`config.mk`:
```
export PLATFORM = asap7
export DESIGN_NAME = seg7_mux_counter
export DESIGN_NICKNAME = d
export VERILOG_FILES = /design/src/rtl/seg7_mux_counter_pkg.sv /design/src/rtl/seg7_mux_counter_seg7.sv /design/src/rtl/seg7_mux_counter.sv
export SDC_FILE = /design/constraint.sdc
export NUM_CORES = 1
export LEC_CHECK = 0
export BUFFER_PORTS_ARGS = -buffer_cell BUFx2_ASAP7_75t_R
export CAP_MARGIN = 20
export CORE_MARGIN = 1
export CORE_UTILIZATION = 46
export CORNER = BC
export CTS_BUF_LIST = BUFx4_ASAP7_75t_R BUFx8_ASAP7_75t_R BUFx16f_ASAP7_75t_R
export CTS_CLUSTER_DIAMETER = 20
export DETAILED_ROUTE_END_ITERATION = 6
export GPL_ROUTABILITY_DRIVEN = 0
export PLACE_DENSITY = 0.69
export SLEW_MARGIN = 20
export SYNTH_ARGS = -nofsm -noshare
export SYNTH_HDL_FRONTEND = slang
export SYNTH_HIERARCHICAL = 1
export SYNTH_MINIMUM_KEEP_SIZE = 0
export SYNTH_SLANG_ARGS = --single-unit
```
`constraint.sdc`:
```
# times in ps, capacitances in fF
create_clock -name clk -period 284 [get_ports clk]
set_input_delay 14.2 -clock clk [delete_from_list [all_inputs] [get_ports clk]]
set_output_delay 14.2 -clock clk [all_outputs]
set_load 2 [all_outputs]
```
`src/rtl/seg7_mux_counter_pkg.sv`:
```
// Shared types, radix limits and glyph constants for the multiplexed
// 7-segment up/down counter, plus small per-digit arithmetic helpers.
package seg7_mux_counter_pkg;

  // One counter digit (hex or BCD nibble)
  typedef logic [3:0] digit_t;

  // Largest legal digit value in each radix
  localparam digit_t HEX_MAX = 4'hF;
  localparam digit_t BCD_MAX = 4'd9;

  // Segment glyphs, bit0=a .. bit6=g, active-high
  localparam logic [6:0] GLYPH_0 = 7'h3F;
  localparam logic [6:0] GLYPH_1 = 7'h06;
  localparam logic [6:0] GLYPH_2 = 7'h5B;
  localparam logic [6:0] GLYPH_3 = 7'h4F;
  localparam logic [6:0] GLYPH_4 = 7'h66;
  localparam logic [6:0] GLYPH_5 = 7'h6D;
  localparam logic [6:0] GLYPH_6 = 7'h7D;
  localparam logic [6:0] GLYPH_7 = 7'h07;
  localparam logic [6:0] GLYPH_8 = 7'h7F;
  localparam logic [6:0] GLYPH_9 = 7'h6F;
  localparam logic [6:0] GLYPH_A = 7'h77;
  localparam logic [6:0] GLYPH_B = 7'h7C;
  localparam logic [6:0] GLYPH_C = 7'h39;
  localparam logic [6:0] GLYPH_D = 7'h5E;
  localparam logic [6:0] GLYPH_E = 7'h79;
  localparam logic [6:0] GLYPH_F = 7'h71;

  // Maximum digit value for the selected radix
  function automatic digit_t digit_max(input logic dec);
    return dec ? BCD_MAX : HEX_MAX;
  endfunction

  // A digit counts as "at maximum" if it equals the radix limit; in BCD a
  // stale hex value above 9 (after a radix switch) is treated the same way.
  function automatic logic digit_at_max(input digit_t d, input logic dec);
    return dec ? (d >= BCD_MAX) : (d == HEX_MAX);
  endfunction

  // One stage of the ripple chain. cin is the carry (up) or borrow (down)
  // arriving from the less significant digit; result is {cout, new_digit}.
  function automatic logic [4:0] step_digit(input digit_t d, input logic dec,
                                            input logic up, input logic cin);
    logic [4:0] r;
    r = {1'b0, d};
    if (cin) begin
      if (up) begin
        if (digit_at_max(d, dec)) r = {1'b1, 4'h0};
        else                      r = {1'b0, d + 4'd1};
      end else begin
        if (d == 4'd0)              r = {1'b1, digit_max(dec)};
        else if (dec && d > BCD_MAX) r = {1'b0, BCD_MAX - 4'd1};
        else                        r = {1'b0, d - 4'd1};
      end
    end
    return r;
  endfunction

  // Loaded digits above 9 saturate to 9 in BCD mode
  function automatic digit_t clamp_load(input digit_t d, input logic dec);
    return (dec && d > BCD_MAX) ? BCD_MAX : d;
  endfunction

endpackage

```
`src/rtl/seg7_mux_counter_seg7.sv`:
```
// Hex digit to 7-segment decoder (bit0=a .. bit6=g, active-high).
module seg7
  import seg7_mux_counter_pkg::*;
(
  input  logic [3:0] digit,
  output logic [6:0] segments
);

  // Pure lookup of the glyph for one nibble
  always_comb begin
    segments = GLYPH_0;
    case (digit)
      4'h0: segments = GLYPH_0;
      4'h1: segments = GLYPH_1;
      4'h2: segments = GLYPH_2;
      4'h3: segments = GLYPH_3;
      4'h4: segments = GLYPH_4;
      4'h5: segments = GLYPH_5;
      4'h6: segments = GLYPH_6;
      4'h7: segments = GLYPH_7;
      4'h8: segments = GLYPH_8;
      4'h9: segments = GLYPH_9;
      4'hA: segments = GLYPH_A;
      4'hB: segments = GLYPH_B;
      4'hC: segments = GLYPH_C;
      4'hD: segments = GLYPH_D;
      4'hE: segments = GLYPH_E;
      4'hF: segments = GLYPH_F;
      default: segments = GLYPH_0;
    endcase
  end

endmodule

```
`src/rtl/seg7_mux_counter.sv`:
```
// Multi-digit hex/BCD up/down counter with a prescaled count tick and a
// time-multiplexed 7-segment display scan. A single seg7 decoder serves
// whichever digit the scan index currently selects.
module seg7_mux_counter
  import seg7_mux_counter_pkg::*;
#(
  parameter int NDIGITS  = 4,
  parameter int DIV      = 10000000,
  parameter int SCAN_DIV = 10000
) (
  input  logic                   clk,
  input  logic                   rst_n,
  input  logic                   en,
  input  logic                   up,
  input  logic                   dec_mode,
  input  logic                   load,
  input  logic [4*NDIGITS-1:0]   load_val,
  output logic [6:0]             seg,
  output logic [NDIGITS-1:0]     dig_sel,
  output logic                   dp,
  output logic                   wrap
);

  localparam int PW = (DIV > 1) ? $clog2(DIV) : 1;
  localparam int SW = (SCAN_DIV > 1) ? $clog2(SCAN_DIV) : 1;
  localparam int IW = (NDIGITS > 1) ? $clog2(NDIGITS) : 1;

  localparam logic [PW-1:0] PRESC_LAST = PW'(DIV - 1);
  localparam logic [SW-1:0] SCAN_LAST  = SW'(SCAN_DIV - 1);
  localparam logic [IW-1:0] IDX_LAST   = IW'(NDIGITS - 1);

  logic [PW-1:0] presc_reg;
  logic [SW-1:0] scan_reg;
  logic [IW-1:0] index_reg;
  logic          wrap_reg;
  digit_t        digits_reg [NDIGITS];

  digit_t        stepped    [NDIGITS];
  digit_t        load_digit [NDIGITS];
  logic          ripple;
  logic          tick;
  logic          scan_step;
  digit_t        sel_digit;

  // Count tick fires only while enabled, in the last prescaler cycle
  assign tick      = en && (presc_reg == PRESC_LAST);
  assign scan_step = (scan_reg == SCAN_LAST);

  // Per-digit load value, saturated to 9 when loading in BCD mode
  for (genvar gi = 0; gi < NDIGITS; gi++) begin : g_load
    assign load_digit[gi] = clamp_load(load_val[4*gi +: 4], dec_mode);
  end

  // Carry/borrow ripple through every digit in one cycle; the final
  // ripple out means the whole count wrapped
  always_comb begin
    ripple = 1'b1;
    for (int k = 0; k < NDIGITS; k++) begin
      {ripple, stepped[k]} = step_digit(digits_reg[k], dec_mode, up, ripple);
    end
  end

  // Prescaler: 0..DIV-1 while enabled, holds when paused, cleared by load
  always_ff @(posedge clk or negedge rst_n) begin
    if (!rst_n) begin
      presc_reg <= '0;
    end else if (load) begin
      presc_reg <= '0;
    end else if (en) begin
      presc_reg <= tick ? '0 : presc_reg + 1'b1;
    end
  end

  // Digit registers: load beats a coincident tick
  always_ff @(posedge clk or negedge rst_n) begin
    if (!rst_n) begin
      for (int k = 0; k < NDIGITS; k++) digits_reg[k] <= '0;
    end else if (load) begin
      for (int k = 0; k < NDIGITS; k++) digits_reg[k] <= load_digit[k];
    end else if (tick) begin
      for (int k = 0; k < NDIGITS; k++) digits_reg[k] <= stepped[k];
    end
  end

  // Wrap flag is high for exactly the cycle the wrapped count is held
  always_ff @(posedge clk or negedge rst_n) begin
    if (!rst_n) begin
      wrap_reg <= 1'b0;
    end else begin
      wrap_reg <= tick && !load && ripple;
    end
  end

  // Display scan runs continuously, independent of the count enable
  always_ff @(posedge clk or negedge rst_n) begin
    if (!rst_n) begin
      scan_reg  <= '0;
      index_reg <= '0;
    end else if (scan_step) begin
      scan_reg  <= '0;
      index_reg <= (index_reg == IDX_LAST) ? '0 : index_reg + 1'b1;
    end else begin
      scan_reg  <= scan_reg + 1'b1;
    end
  end

  assign sel_digit = digits_reg[index_reg];
  assign dig_sel   = NDIGITS'(1) << index_reg;
  assign dp        = (index_reg == '0) && !en;
  assign wrap      = wrap_reg;

  seg7 u_seg7 (
    .digit    (sel_digit),
    .segments (seg)
  );

endmodule

```
* Word level (Yosys, flattened, before mapping)
Memory sizes are Yosys's and may differ from the RTL's.
Cells that the tools add are included.
** Storage, ports and cells
- Bits in registers :: 57
- Memory bits (read-only) :: 112
- Output and inout port bits :: 13
- Word-level logic and storage cells :: 107
- Memories kept :: 1
** Operators by class
- Add/subtract/negate cells :: 11
- Order comparisons :: 13
- Eq/ne operators :: 7
- Shift operators :: 1
- Mux-type cells :: 38
- Bitwise gates (word level) :: 1
- Reductions and logical operators :: 27
** Memories
- (name not given) :: words 16, width 7, rd ports 1, clocked after memory_dff 0, wr ports 0, RTL line seg7_mux_counter_seg7.sv:12 : case (digit)
** Operators by type and width (count)
- two-way mux 5 bit :: 15
- two-way mux 24 bit :: 3
- two-way mux 4 bit :: 10
- greater-than comparator 4 bit, second input constant :: 8
- two-way mux 16 bit :: 2
- adder 24 x 1 -> 24 bit, second input constant :: 1
- equality test 24 bit, second input constant :: 1
- adder 4 x 1 -> 4 bit, second input constant :: 4
- equality test 4 bit, second input constant :: 4
- >= comparator 4 bit, second input constant :: 4
- zero test 4 bit :: 4
- subtractor 4 x 1 -> 4 bit, second input constant :: 4
- adder 14 x 1 -> 14 bit, second input constant :: 1
- equality test 14 bit, second input constant :: 1
- two-way mux 14 bit :: 1
- logical AND 1 bit :: 12
- nonzero test 2 bit :: 5
- binary-select mux 4 bit (select 2 bit) :: 1
- AND reduction 2 bit :: 3
- two-way mux 1 bit :: 4
- left shift 1 x 2 -> 4 bit, first input constant :: 1
- >= comparator 3 bit, second input constant :: 1
- two-way mux 3 bit :: 1
- inverter 2 -> 3 bit :: 1
- other kinds (5) :: 6

* Logic depth before layout (Yosys ltp)
Gate-level depths: netlist (run 1).
- Word-level depth :: 10
- Gate-level depth with buffers :: 9
- Mapped depth without buffers :: 7

* Hierarchy
Netlist (run 1), hierarchy kept.
** By module, submodules not included
- seg7_mux_counter :: instances 1, cells an instance 469, area an instance 61.863 um2, sequential area each 21.608 um2
- seg7 :: instances 1, cells an instance 36, area an instance 3.645 um2, sequential area each 0.000 um2

* Worst setup path after synthesis (run 1)
Ideal clock, no wire load.
- Path kind :: register -> register
- Start point :: register presc_reg[1]
- End point :: register presc_reg[21]
- Library setup time :: 14.6 ps
- Arrival time :: 231.1 ps
- Required time :: 269.4 ps
- Slack :: 38.3 ps
- Cell stages (with the launch flop) :: 8
- Path buffers :: 0
- Cell sequence :: DFFASRHQNx1 > OR3x1 > OR5x1 > NOR3x1 > NAND2x1 > OR5x1 > XOR2x2 > AND2x2
** On the way
- Longest elaborated chain between the ends :: 5
- Elaborated cells between the ends (all ways) :: 6
** Ends and longest elaborated chain
- start: declaration :: RTL line seg7_mux_counter.sv:32 : logic [PW-1:0] presc_reg;
- start signal: assignment :: RTL line seg7_mux_counter.sv:70 : presc_reg <= tick ? '0 : presc_reg + 1'b1;
- parallel branches: the longest is 2 deep, another holds adder 24 x 1 -> 24 bit
- two-way mux 24 bit * :: RTL line seg7_mux_counter.sv:70
- two-way mux 24 bit * :: RTL line seg7_mux_counter.sv:69 : end else if (en) begin
- two-way mux 24 bit * :: RTL line seg7_mux_counter.sv:67 : end else if (load) begin
Mark *: on every way between the ends. The select of a mux whose other input is x is not followed.
A chain may end at the register's enable or synchronous reset.

* Worst setup path in the final report (run 1)
- Start point :: register index_reg[0]
- End point :: output seg[3]
** On the way
- Longest elaborated chain between the ends :: 5
** Ends and longest elaborated chain
- start: declaration :: RTL line seg7_mux_counter.sv:34 : logic [IW-1:0] index_reg;
- start signal: assignment :: RTL line seg7_mux_counter.sv:101 : index_reg <= (index_reg == IDX_LAST) ? '0 : index_reg + 1'b1;
- inverter 2 -> 3 bit (implied by the code) :: RTL line seg7_mux_counter.sv:107 : assign sel_digit = digits_reg[index_reg];
- binary-select mux 4 bit (select 2 bit) :: RTL line seg7_mux_counter.sv:107
- two-way mux 4 bit (implied by the code) (2 in series) :: RTL line seg7_mux_counter.sv:107
- net sel_digit[1] :: RTL line seg7_mux_counter.sv:43 : digit_t sel_digit;
- memory read (16 x 7 bit)
- end: declaration :: RTL line seg7_mux_counter.sv:18 : output logic [6:0] seg,
The timed path passes the listed nets, and every way through them passes these cells. The select of a mux whose other input is x is not followed.

==> run_results.csv, run 1 <==
group,metric,value,unit
clock_tree,cts.sinks,57,
logic_synthesis,synth_comb_area_leader,"simple AND/OR/NAND/NOR gates",
timing,relSlewSlack,0.374,
timing,max_clock_freq,3620,MHz
worst_setup_path,worstSetupPathType,"reg -> out",
placement,hpwl,931,um
layout,nets,640,
min_path,holdPathEnd,"digits_reg[11]$_DFFE_PN0P_",
logic_synthesis,yosysSeqAreaShare,0.330,
placement,place_area,72.0,um^2
outcome,status,"completed",
logic_synthesis,yosys_register_bits,57,
logic_synthesis,synthAdderAreaFrac,0.00200,
die,coreArea,138,um^2
timing,fin_setup_tns,0,ps
logic_synthesis,synthCells,505,
worst_setup_path,reg2reg_setup_slack,16,ps
die,fp.dieArea,194,um^2
route,via_per_inst,7.19,
clock_tree,clkLatencyLatePin,47,ps
logic_synthesis,yosys.area_share.simple,0.278,
worst_setup_path,cp.arrival,262,ps
logic_synthesis,yosys-top-cells-area,"DFFASRHQNx1 33%, OA211x2 4.8%, AO21x1 4.5%",
worst_setup_path,required,270,ps
global_routing,grt_pass1_vias,4603,
route,firstDrtPassIters,4,
timing,rsz0062_at_grt,"true",
logic_synthesis,yosysWarnings,33,
route,ant_nets,0,
global_routing,overflow,0,
layout,area_growth,15.5,%
clock_tree,cts_buffers,9,
worst_setup_path,rr_startpoint,"presc_reg[1]$_DFFE_PN0P_",
global_routing,grt_pass1_wl,2140,um
clock_tree,root_buffer,"BUFx4",
route,vias,5099,
timing,tightest_slew,200,ps
route,post_drt_wl_per_cell,1.83,um
worst_setup_path,worstPathMaxFanout,16,
route,drtIter0Drc,137,
timing,finalSetupViolations,0,
min_path,min_path_cells,2,
placement,port_buffers,34,
clock_tree,cts_tree,"built",
timing,period_share,0.972,
timing,hold_viol,0,
layout,drive_above_1_share,0.372,
route,drc_errors,0,
logic_synthesis,yosysTopAreaCell,"DFFASRHQNx1",
logic_synthesis,yosysTopAreaCellShare,0.330,
pwr,peakVddDrop,3.05,mV
layout,largest_reg_flops,24,
pwr,p_leak,40.2,nW
logic_synthesis,yosysUniqueCellTypes,41,
logic_synthesis,synth.cell_area,65.5,um^2
die,io_pins,35,
logic_synthesis,syn_area_per_cell,0.130,um^2
timing,period_needed,276,ps
die,rows,43,
flow_run,timing.max_cap.violations,0,
clock_tree,clockBufferDepth,2,
worst_setup_path,cp-end-kind,"output pin",
layout,num_antenna_cells,0,
layout,fin_area,75.7,um^2
die,die_w,13.9,um
clock_tree,clkTransAtPathRegs,16,ps
worst_setup_path,reg2reg_to,"digits_reg[12]$_DFFE_PN0P_",
die,die_h,13.9,um
timing,skew,2.37,ps
logic_synthesis,synth-compound-area-share,0.243,
logic_synthesis,synthXorXnorAreaFrac,0.0710,
timing,finalMaxSlewViolations,0,
clock_tree,ctsHtreeMaxLevel,3,
worst_setup_path,start_kind,"register",
worst_setup_path,rr_worst_depth,8,
min_path,hold_path.class,"in -> reg",
min_path,min-delay-start,"load",
global_routing,grt_max_degree,58,
pwr,power,0.000699,W
pwr,powerDensity,9230,nW/um^2
route,totalWireLength,1300,um
global_routing,grt.total_usage,0.0845,
die,initial_core_util,0.475,
-- power by group --
group | switching [W] | internal [W] | total (W)
combinational | 0.000128 | 0.000120 | 0.000248
sequential | 0.0000126 | 0.000204 | 0.000216
clock | 0.000120 | 0.000114 | 0.000234
total | 0.000261 | 0.000438 | 0.000699
-- cell families (layout without fill, tap and decap cells) --
| kind of cell | after synthesis | count (layout) |
|---|---|---|
| compound gates | 143 | 143 |
| xor+xnor | 29 | 29 |
| fa+ha+maj | 1 | 1 |
| buf+inv | 77 | 139 |
| flops | 57 | 57 |
| other cells | 1 | 57 |
| simple gates | 197 | 197 |
-- worst max-delay path, cell delays in order, from the launching register on --
cell and delay (ps):
DFFASRHQNx1 46, BUFx6f 21, NAND2x1 7, OA211x2 25
AO21x2 27, OR3x1 22, OA211x2 25, OR3x2 22
BUFx2 15
-- how the worst max path moves through the flow --
stage / start / to / slack [ps] / cells after the start
2_1_floorplan: presc_reg[1]$_DFFE_PN0P_ / presc_reg[21]$_DFFE_PN0P_ / 38 / 7
3_3_place_gp: presc_reg[1]$_DFFE_PN0P_ / digits_reg[12]$_DFFE_PN0P_ / 24 / 8
3_5_place_dp: presc_reg[1]$_DFFE_PN0P_ / digits_reg[12]$_DFFE_PN0P_ / 21 / 8
4_1_cts: digits_reg[9]$_DFFE_PN0P_ / seg[3] / 2 / 7
5_1_grt: digits_reg[13]$_DFFE_PN0P_ / seg[3] / -2 / 7
6_report: index_reg[0]$_DFFE_PN0P_ / seg[3] / 8 / 8
-- repair_timing --
item,4_1_cts,5_1_grt
hold buffers,17,3
setup buffers,1,4
setup endpoints to repair,7,2
endpoints found under the hold margin,15,3
resized for setup,7,0
cloned,0,0
-- layout make-up --
| class | instances | area, um^2 |
|---|---|---|
| Sequential cell | 57 | 21.6 |
| Inverter | 41 | 1.90 |
| Tie cell | 57 | 2.49 |
| Fill cell | 756 | 62.3 |
| Clock buffer | 11 | 1.27 |
| Timing Repair Buffer | 82 | 6.56 |
| Clock inverter | 5 | 0.350 |
| Tap cell | 86 | 2.51 |
| Multi-Input combinational cell | 370 | 39.0 |
-- cells in the final DEF, fill, tap and decap left out, types with 5 or more instances in the layout --
master        n
NAND2x1      31
AOI21x1      16
OR3x1        33
AND2x2       24
AO21x1       30
AND4x1        6
OAI21x1      15
OR5x1         5
XOR2x2       16
OA211x2      27
AND3x1       32
TIEHIx1      57
OR2x2         8
XNOR2x2      13
BUFx4         9
INVx2         6
OA21x2       26
BUFx3        25
INVx1        36
DFFASRHQNx1  57
BUFx2        54
NOR2x1       30
OR4x1        15
AO32x1       13
-- synth_stat cells --
| cell | number |
|---|---|
| INVx4 | 1 |
| XNOR2x2 | 13 |
| OAI21x1 | 15 |
| OR3x2 | 3 |
| AND3x1 | 32 |
| AO21x1 | 34 |
| OA21x2 | 26 |
| AND5x1 | 4 |
| AO32x1 | 13 |
| AO31x2 | 1 |
| NAND3x1 | 1 |
| OR4x1 | 15 |
| XOR2x2 | 16 |
| OR5x1 | 5 |
| OR3x1 | 33 |
| MAJx2 | 1 |
| AND4x1 | 6 |
| OA211x2 | 27 |
| OA222x2 | 1 |
| BUFx6f | 5 |
| AOI22x1 | 2 |
| NOR3x1 | 3 |
| BUFx3 | 3 |
| AND2x2 | 24 |
| OR2x2 | 8 |
| NOR2x1 | 30 |
| TIEHIx1 | 1 |
| OR3x4 | 1 |
| INVx2 | 4 |
| AOI211x1 | 1 |
| OAI22x1 | 2 |
| BUFx2 | 28 |
| NAND2x1 | 31 |
| AOI21x1 | 16 |
| AND4x2 | 1 |
| DFFASRHQNx1 | 57 |
| INVx1 | 36 |
| AO221x1 | 1 |
| OA31x2 | 1 |
| AOI221x1 | 1 |
| OA22x2 | 2 |
-- layer usage --
layer	global-route usage	share of wire	wire (um)
M2	0.188	0.37	482
M6	0	0	0
M5	0.0233	0.022	28
M4	0.0222	0.070	91
M7	0	0	0
M3	0.177	0.54	696
-- through the flow --
step | worst slack, ps | util | std cells | hold slack, ps
after global placement | 24.3 | 0.522 | 668 | 30.0
final | 8.02 | 0.549 | 709 | 2.86
after detailed placement | 21.2 | 0.522 | 668 | 30.2
after floorplan | 38.3 | - | 561 | -2.70
after global routing | -1.81 | 0.549 | 709 | 2.37
after CTS | 1.65 | 0.544 | 702 | 0.496
No activity file was read; power rests on OpenSTA's default activity.
==> run 2, diff against run 1 <==
--- a/config.mk
+++ b/config.mk
@@ -7,6 +7,8 @@
 export LEC_CHECK = 0
 export BUFFER_PORTS_ARGS = -buffer_cell BUFx2_ASAP7_75t_R
 export CAP_MARGIN = 20
+export CELL_PAD_IN_SITES_DETAIL_PLACEMENT = 0
+export CELL_PAD_IN_SITES_GLOBAL_PLACEMENT = 1
 export CORE_MARGIN = 1
 export CORE_UTILIZATION = 46
 export CORNER = BC
@@ -14,7 +16,7 @@
 export CTS_CLUSTER_DIAMETER = 20
 export DETAILED_ROUTE_END_ITERATION = 6
 export GPL_ROUTABILITY_DRIVEN = 0
-export PLACE_DENSITY = 0.69
+export PLACE_DENSITY = 0.82
 export SLEW_MARGIN = 20
 export SYNTH_ARGS = -nofsm -noshare
 export SYNTH_HDL_FRONTEND = slang
==> run 2 against run 1 <==
Effect of this change:
- the flow now finishes with violations (negative hold slack)
- sequential share of layout area down 0.14 points
- clock-buffer cell count shrank 1
- fmax increased by 0.15%
- clock power down 4%
- design area is 0.50% higher
- critical path type unchanged
- largest cell class unchanged
==> run_results.csv, run 2 (synthesis gave the netlist of run 1 again) <==
group,metric,value,unit
global_routing,grt_max_degree,58,
timing,rsz0062_at_grt,"true",
layout,largest_reg_flops,24,
placement,dp_cells,667,
route,via_per_inst,7.10,
die,initial_core_util,0.475,
worst_setup_path,crit_chain,"BUFx6f -> NAND2x1 -> OA211x2 -> AO21x2 -> BUFx6f -> OR4x1 -> OA211x2 -> BUFx2",
placement,place_area,71.9,um^2
worst_setup_path,cp-end-kind,"output pin",
clock_tree,clkTransAtPathRegs,16,ps
pwr,p_sw_frac,0.390,
layout,multi_input_area,39.0,um^2
global_routing,grt.total_usage,0.0848,
timing,tightest_slew,221,ps
layout,fillers,781,
timing,worst_hold_slack,-4.40,ps
layout,seqCellArea,21.6,um^2
pwr,p_leak,40.6,nW
timing,period_share,0.970,
die,coreArea,138,um^2
clock_tree,clkLatencyLatePin,47,ps
die,rows,43,
clock_tree,ctsHtreeMaxLevel,3,
placement,hpwl,938,um
route,drc_errors,0,
die,io_pins,35,
timing,finalMaxSlewViolations,0,
timing,relSlewSlack,0.310,
global_routing,grt_pass1_vias,4643,
clock_tree,cts_buffers,9,
pwr,powerDensity,9090,nW/um^2
layout,finalNonFillerCells,712,
route,post_drt_wl_per_cell,1.84,um
route,ant_nets,0,
die,die_h,13.9,um
clock_tree,cts_tree,"built",
timing,period_needed,276,ps
layout,final_cell_mix,"57 x DFFASRHQNx1, 57 x TIEHIx1, 54 x BUFx2, 36 x INVx1, 33 x OR3x1",
pwr,p_int,0.000422,W
worst_setup_path,worstPathMaxFanout,10,
global_routing,grt_pass1_wl,2160,um
timing,skew,3.32,ps
timing,finalSetupViolations,0,
timing,max_clock_freq,3630,MHz
pwr,p_clk_frac,0.325,
worst_setup_path,start_kind,"register",
worst_setup_path,worstSetupPathType,"reg -> out",
pwr,power,0.000692,W
die,die_w,13.9,um
outcome,status,"complete, but fails checks",
pwr,pwr-share-comb,0.364,
min_path,hold_path.class,"in -> async",
worst_setup_path,crit_path_max_incr_delay,50,ps
clock_tree,root_buffer,"BUFx4",
global_routing,overflow,0,
flow_run,timing.max_cap.violations,0,
layout,area_growth,16.1,%
pwr,power_switching,0.000270,W
worst_setup_path,required,270,ps
timing,hold_viol,2,
route,vias,5058,
outcome,violations,"negative hold slack",
layout,nets,643,
worst_setup_path,path_delay_family,"compound AO/OA/AOI/OAI gates",
placement,port_buffers,34,
route,drtIter0Drc,119,
route,totalWireLength,1310,um
worst_setup_path,critPathSlowestCell,"DFFASRHQNx1",
pwr,power_frac_seq,0.312,
layout,drive_above_1_share,0.377,
layout,fin_area,76.0,um^2
layout,num_antenna_cells,0,
clock_tree,clockBufferDepth,2,
pwr,peakVddDrop,4.11,mV
route,firstDrtPassIters,4,
worst_setup_path,cp.arrival,261,ps
die,fp.dieArea,194,um^2
worst_setup_path,path_buf_inv,3,
clock_tree,cts.sinks,57,
run 2: cell types whose count changed in the layout (fill, tap and decap cells not counted):
cell     change
INVx3        -1
NAND2x2      +1
BUFx4        +1
NAND2x1      -1
INVx5        +2
BUFx8        -2
INVx4        +1
BUFx4f       +1
BUFx6f       +2
INVx2        -1
run 2: what timing repair did:
item | CTS | global route
gates cloned | 0 | 1
setup buffers | 2 | 6
resized for setup | 4 | 7
hold buffers | 18 | 2
hold endpoints to repair | 15 | 2
endpoints found under the setup margin | 4 | 4
pin swaps | 0 | 1
run 2: per-layer routing:
metal / wire length (um) / track usage
M2: 490 / 0.186
M3: 700 / 0.182
M4: 97 / 0.0254
M5: 22 / 0.0176
M6: 0 / 0
M7: 0 / 0
run 2: final cells by class:
| class | count | share of cell area |
|---|---|---|
| multi-input combinational | 370 | 0.513 |
| timing repair buffer | 85 | 0.0916 |
| clock buffer | 10 | 0.0134 |
| tie | 57 | 0.0328 |
| inverter | 41 | 0.0249 |
| sequential | 57 | 0.284 |
| clock inverter | 6 | 0.00671 |
| tap | 86 | 0.0330 |
run 2: power groups by stage:
stage                     Combinational (W)  Clock (W)  Sequential, W
final                              0.000251   0.000225       0.000216
after CTS                          0.000242   0.000228       0.000216
after global routing               0.000263   0.000240       0.000216
after global placement             0.000231          0       0.000223
after floorplan                    0.000205          0       0.000214
after detailed placement           0.000232          0       0.000223
run 2: final timing paths:
kind	from	to	slack [ps]	cells past startpoint
setup / recovery	index_reg[0]$_DFFE_PN0P_	seg[1]	8	8
hold / removal	rst_n	digits_reg[4]$_DFFE_PN0P_	-4	1
setup reg to reg	presc_reg[1]$_DFFE_PN0P_	digits_reg[8]$_DFFE_PN0P_	20	7
hold reg to reg	scan_reg[0]$_DFF_PN0_	scan_reg[0]$_DFF_PN0_	43	0
max in group asynchronous	rst_n	presc_reg[20]$_DFFE_PN0P_	237	1
min in group clk	load_val[1]	digits_reg[13]$_DFFE_PN0P_	3	4
run 2: worst reg2reg max path: cells and delay by family (launching register included):
kind	cells	stage delay [ps]
AOI/OAI and AO/OA	1	32
DFF	1	54
and+or+nand+nor	6	166
run 2: metrics by stage:
stage	setup TNS [ps]	hold slack, ps	util	setup slack [ps]
6_report	0	-4.40	0.551	8.43
5_1_grt	-0.0176	1.85	0.551	-0.0176
4_1_cts	0	0.447	0.544	0.157
3_5_place_dp	0	32.1	0.521	25.9
3_3_place_gp	0	32.1	0.521	30.4
2_1_floorplan	0	-2.70	-	38.3
==> run 3, diff against run 2 <==
--- a/config.mk
+++ b/config.mk
@@ -16,7 +16,7 @@
 export CTS_CLUSTER_DIAMETER = 20
 export DETAILED_ROUTE_END_ITERATION = 6
 export GPL_ROUTABILITY_DRIVEN = 0
-export PLACE_DENSITY = 0.82
+export PLACE_DENSITY = 0.8
 export SLEW_MARGIN = 20
 export SYNTH_ARGS = -nofsm -noshare
 export SYNTH_HDL_FRONTEND = slang
==> run 3 against run 2 <==
Effect of this change:
- the flow now finishes without violations
- final cell count shrank 0.14%
- power rose by 1.0%
- clock skew is 0.46 ps lower
- sequential share of layout area hardly changed
- fmax rose by 0.22%
- via count up 0.49%
- worst setup slack improved by 0.61 ps
- non-clock buffer count unchanged
- global-route usage is 0.14 points lower
- first-iteration DRC count decreased by 0.84%
==> run_results.csv, run 3 (synthesis gave the netlist of run 1 again) <==
group,metric,value,unit
timing,rsz0062_at_grt,"false",
placement,dp_cells,670,
worst_setup_path,reg2reg_setup_slack,17,ps
worst_setup_path,critPathSlowestCell,"DFFASRHQNx1",
layout,finalNonFillerCells,711,
worst_setup_path,cp-end-kind,"output pin",
placement,port_buffers,34,
pwr,power_frac_seq,0.311,
clock_tree,clkTransAtPathRegs,15,ps
worst_setup_path,crit_chain,"BUFx6f -> NAND2x1 -> OA211x2 -> AO21x2 -> BUFx3 -> OR4x1 -> OA211x2 -> BUFx2",
pwr,p_leak,40.6,nW
route,totalWireLength,1300,um
worst_setup_path,worstSetupPathType,"reg -> out",
timing,hold_viol,0,
clock_tree,ctsHtreeMaxLevel,3,
pwr,powerDensity,9200,nW/um^2
global_routing,overflow,0,
timing,relSlewSlack,0.388,
worst_setup_path,rr_worst_depth,8,
pwr,p_clk_frac,0.330,
route,drt-m2-wl,498,um
global_routing,grt_max_degree,58,
layout,drive_above_1_share,0.374,
clock_tree,root_buffer,"BUFx4",
worst_setup_path,crit_path_max_incr_delay,49,ps
worst_setup_path,critical_path.most_common_cell,"OA211x2",
worst_setup_path,rr_startpoint,"presc_reg[1]$_DFFE_PN0P_",
min_path,hold_path.class,"in -> async",
die,die_h,13.9,um
timing,period_needed,275,ps
outcome,status,"completed",
route,post_drt_wl_per_cell,1.83,um
route,vias,5083,
global_routing,grt.total_usage,0.0834,
timing,max_clock_freq,3640,MHz
pwr,p_int,0.000445,W
pwr,peakVddDrop,2.82,mV
layout,area_growth,16.0,%
timing,skew,2.86,ps
route,via_per_inst,7.15,
timing,finalMaxSlewViolations,0,
route,drc_errors,0,
pwr,pwr-share-comb,0.359,
die,coreArea,138,um^2
die,rows,43,
pwr,power_switching,0.000254,W
worst_setup_path,cp.arrival,261,ps
layout,num_antenna_cells,0,
worst_setup_path,required,270,ps
worst_setup_path,path_delay_family,"compound AO/OA/AOI/OAI gates",
route,ant_nets,0,
route,firstDrtPassIters,3,
route,m3_length,681,um
layout,largest_reg_flops,24,
layout,nets,643,
die,die_w,13.9,um
timing,finalSetupViolations,0,
die,io_pins,35,
global_routing,grt_pass1_wl,2110,um
timing,fin_setup_tns,0,ps
clock_tree,clkLatencyLatePin,46,ps
clock_tree,clockBufferDepth,2,
die,initial_core_util,0.475,
clock_tree,cts_tree,"built",
worst_setup_path,reg2reg_to,"digits_reg[12]$_DFFE_PN0P_",
die,fp.dieArea,194,um^2
global_routing,grt_pass1_vias,4572,
pwr,p_sw_frac,0.363,
clock_tree,cts_buffers,9,
timing,tightest_slew,196,ps
placement,hpwl,940,um
route,wl_m4,87,um
timing,period_share,0.968,
worst_setup_path,worstPathMaxFanout,8,
flow_run,timing.max_cap.violations,0,
worst_setup_path,path_buf_inv,3,
worst_setup_path,start_kind,"register",
layout,final_cell_mix,"57 x DFFASRHQNx1, 57 x TIEHIx1, 51 x BUFx2, 35 x INVx1, 33 x OR3x1",
clock_tree,cts.sinks,57,
route,drtIter0Drc,118,
[run 3: worst max-delay path by stage]
stage / from / end / slack, ps / cells after the start
final: index_reg[0]$_DFFE_PN0P_ / seg[1] / 9 / 8
after global routing: index_reg[0]$_DFFE_PN0P_ / seg[1] / 1 / 9
after CTS: index_reg[0]$_DFFE_PN0P_ / seg[1] / 2 / 8
after detailed placement: presc_reg[1]$_DFFE_PN0P_ / digits_reg[12]$_DFFE_PN0P_ / 22 / 8
after global placement: presc_reg[1]$_DFFE_PN0P_ / digits_reg[12]$_DFFE_PN0P_ / 25 / 8
after floorplan: presc_reg[1]$_DFFE_PN0P_ / presc_reg[21]$_DFFE_PN0P_ / 38 / 7
[run 3: layout make-up]
cell class,instances,area (um^2)
Fill cell,737,62.0
Tap cell,86,2.51
Clock buffer,12,1.37
Timing Repair Buffer,85,6.93
Inverter,41,1.91
Clock inverter,3,0.190
Tie cell,57,2.49
Multi-Input combinational cell,370,39.0
Sequential cell,57,21.6
[run 3: per-layer routing]
metal	up-vias	GRT usage	share of wire
M4	37	0.0187	0.067
M2	2854	0.186	0.38
M1	1971	-	-
M3	221	0.172	0.52
M5	0	0.0287	0.025
M6	0	0	0
M7	-	0	0
[run 3: stage by stage]
stage	total power, W	utilization	instance area [um^2]	setup slack [ps]	hold slack, ps
detailed placement	0.000458	0.523	72.2	21.9	32.6
CTS	0.000693	0.544	75.0	1.66	0.980
floorplan	0.000419	-	68.0	38.3	-2.70
finish	0.000699	0.551	76.0	9.04	1.04
global route	0.000724	0.551	76.0	1.06	0.534
global placement	0.000457	0.523	72.2	24.8	32.5
[run 3: timing repair]
item / 4_1_cts / 5_1_grt
setup buffers: 0 / 8
endpoints found under the hold margin: 15 / 0
endpoints found under the setup margin: 3 / 2
hold buffers: 17 / 0
cloned: 0 / 1
gates resized for setup: 4 / 6
[run 3: power groups by stage]
| stage | sequential [W] | clock [W] | combinational, W |
|---|---|---|---|
| floorplan | 0.000214 | 0 | 0.000205 |
| global placement | 0.000224 | 0 | 0.000232 |
| detailed placement | 0.000224 | 0 | 0.000234 |
| CTS | 0.000219 | 0.000234 | 0.000240 |
| global route | 0.000218 | 0.000245 | 0.000262 |
| finish | 0.000217 | 0.000231 | 0.000251 |
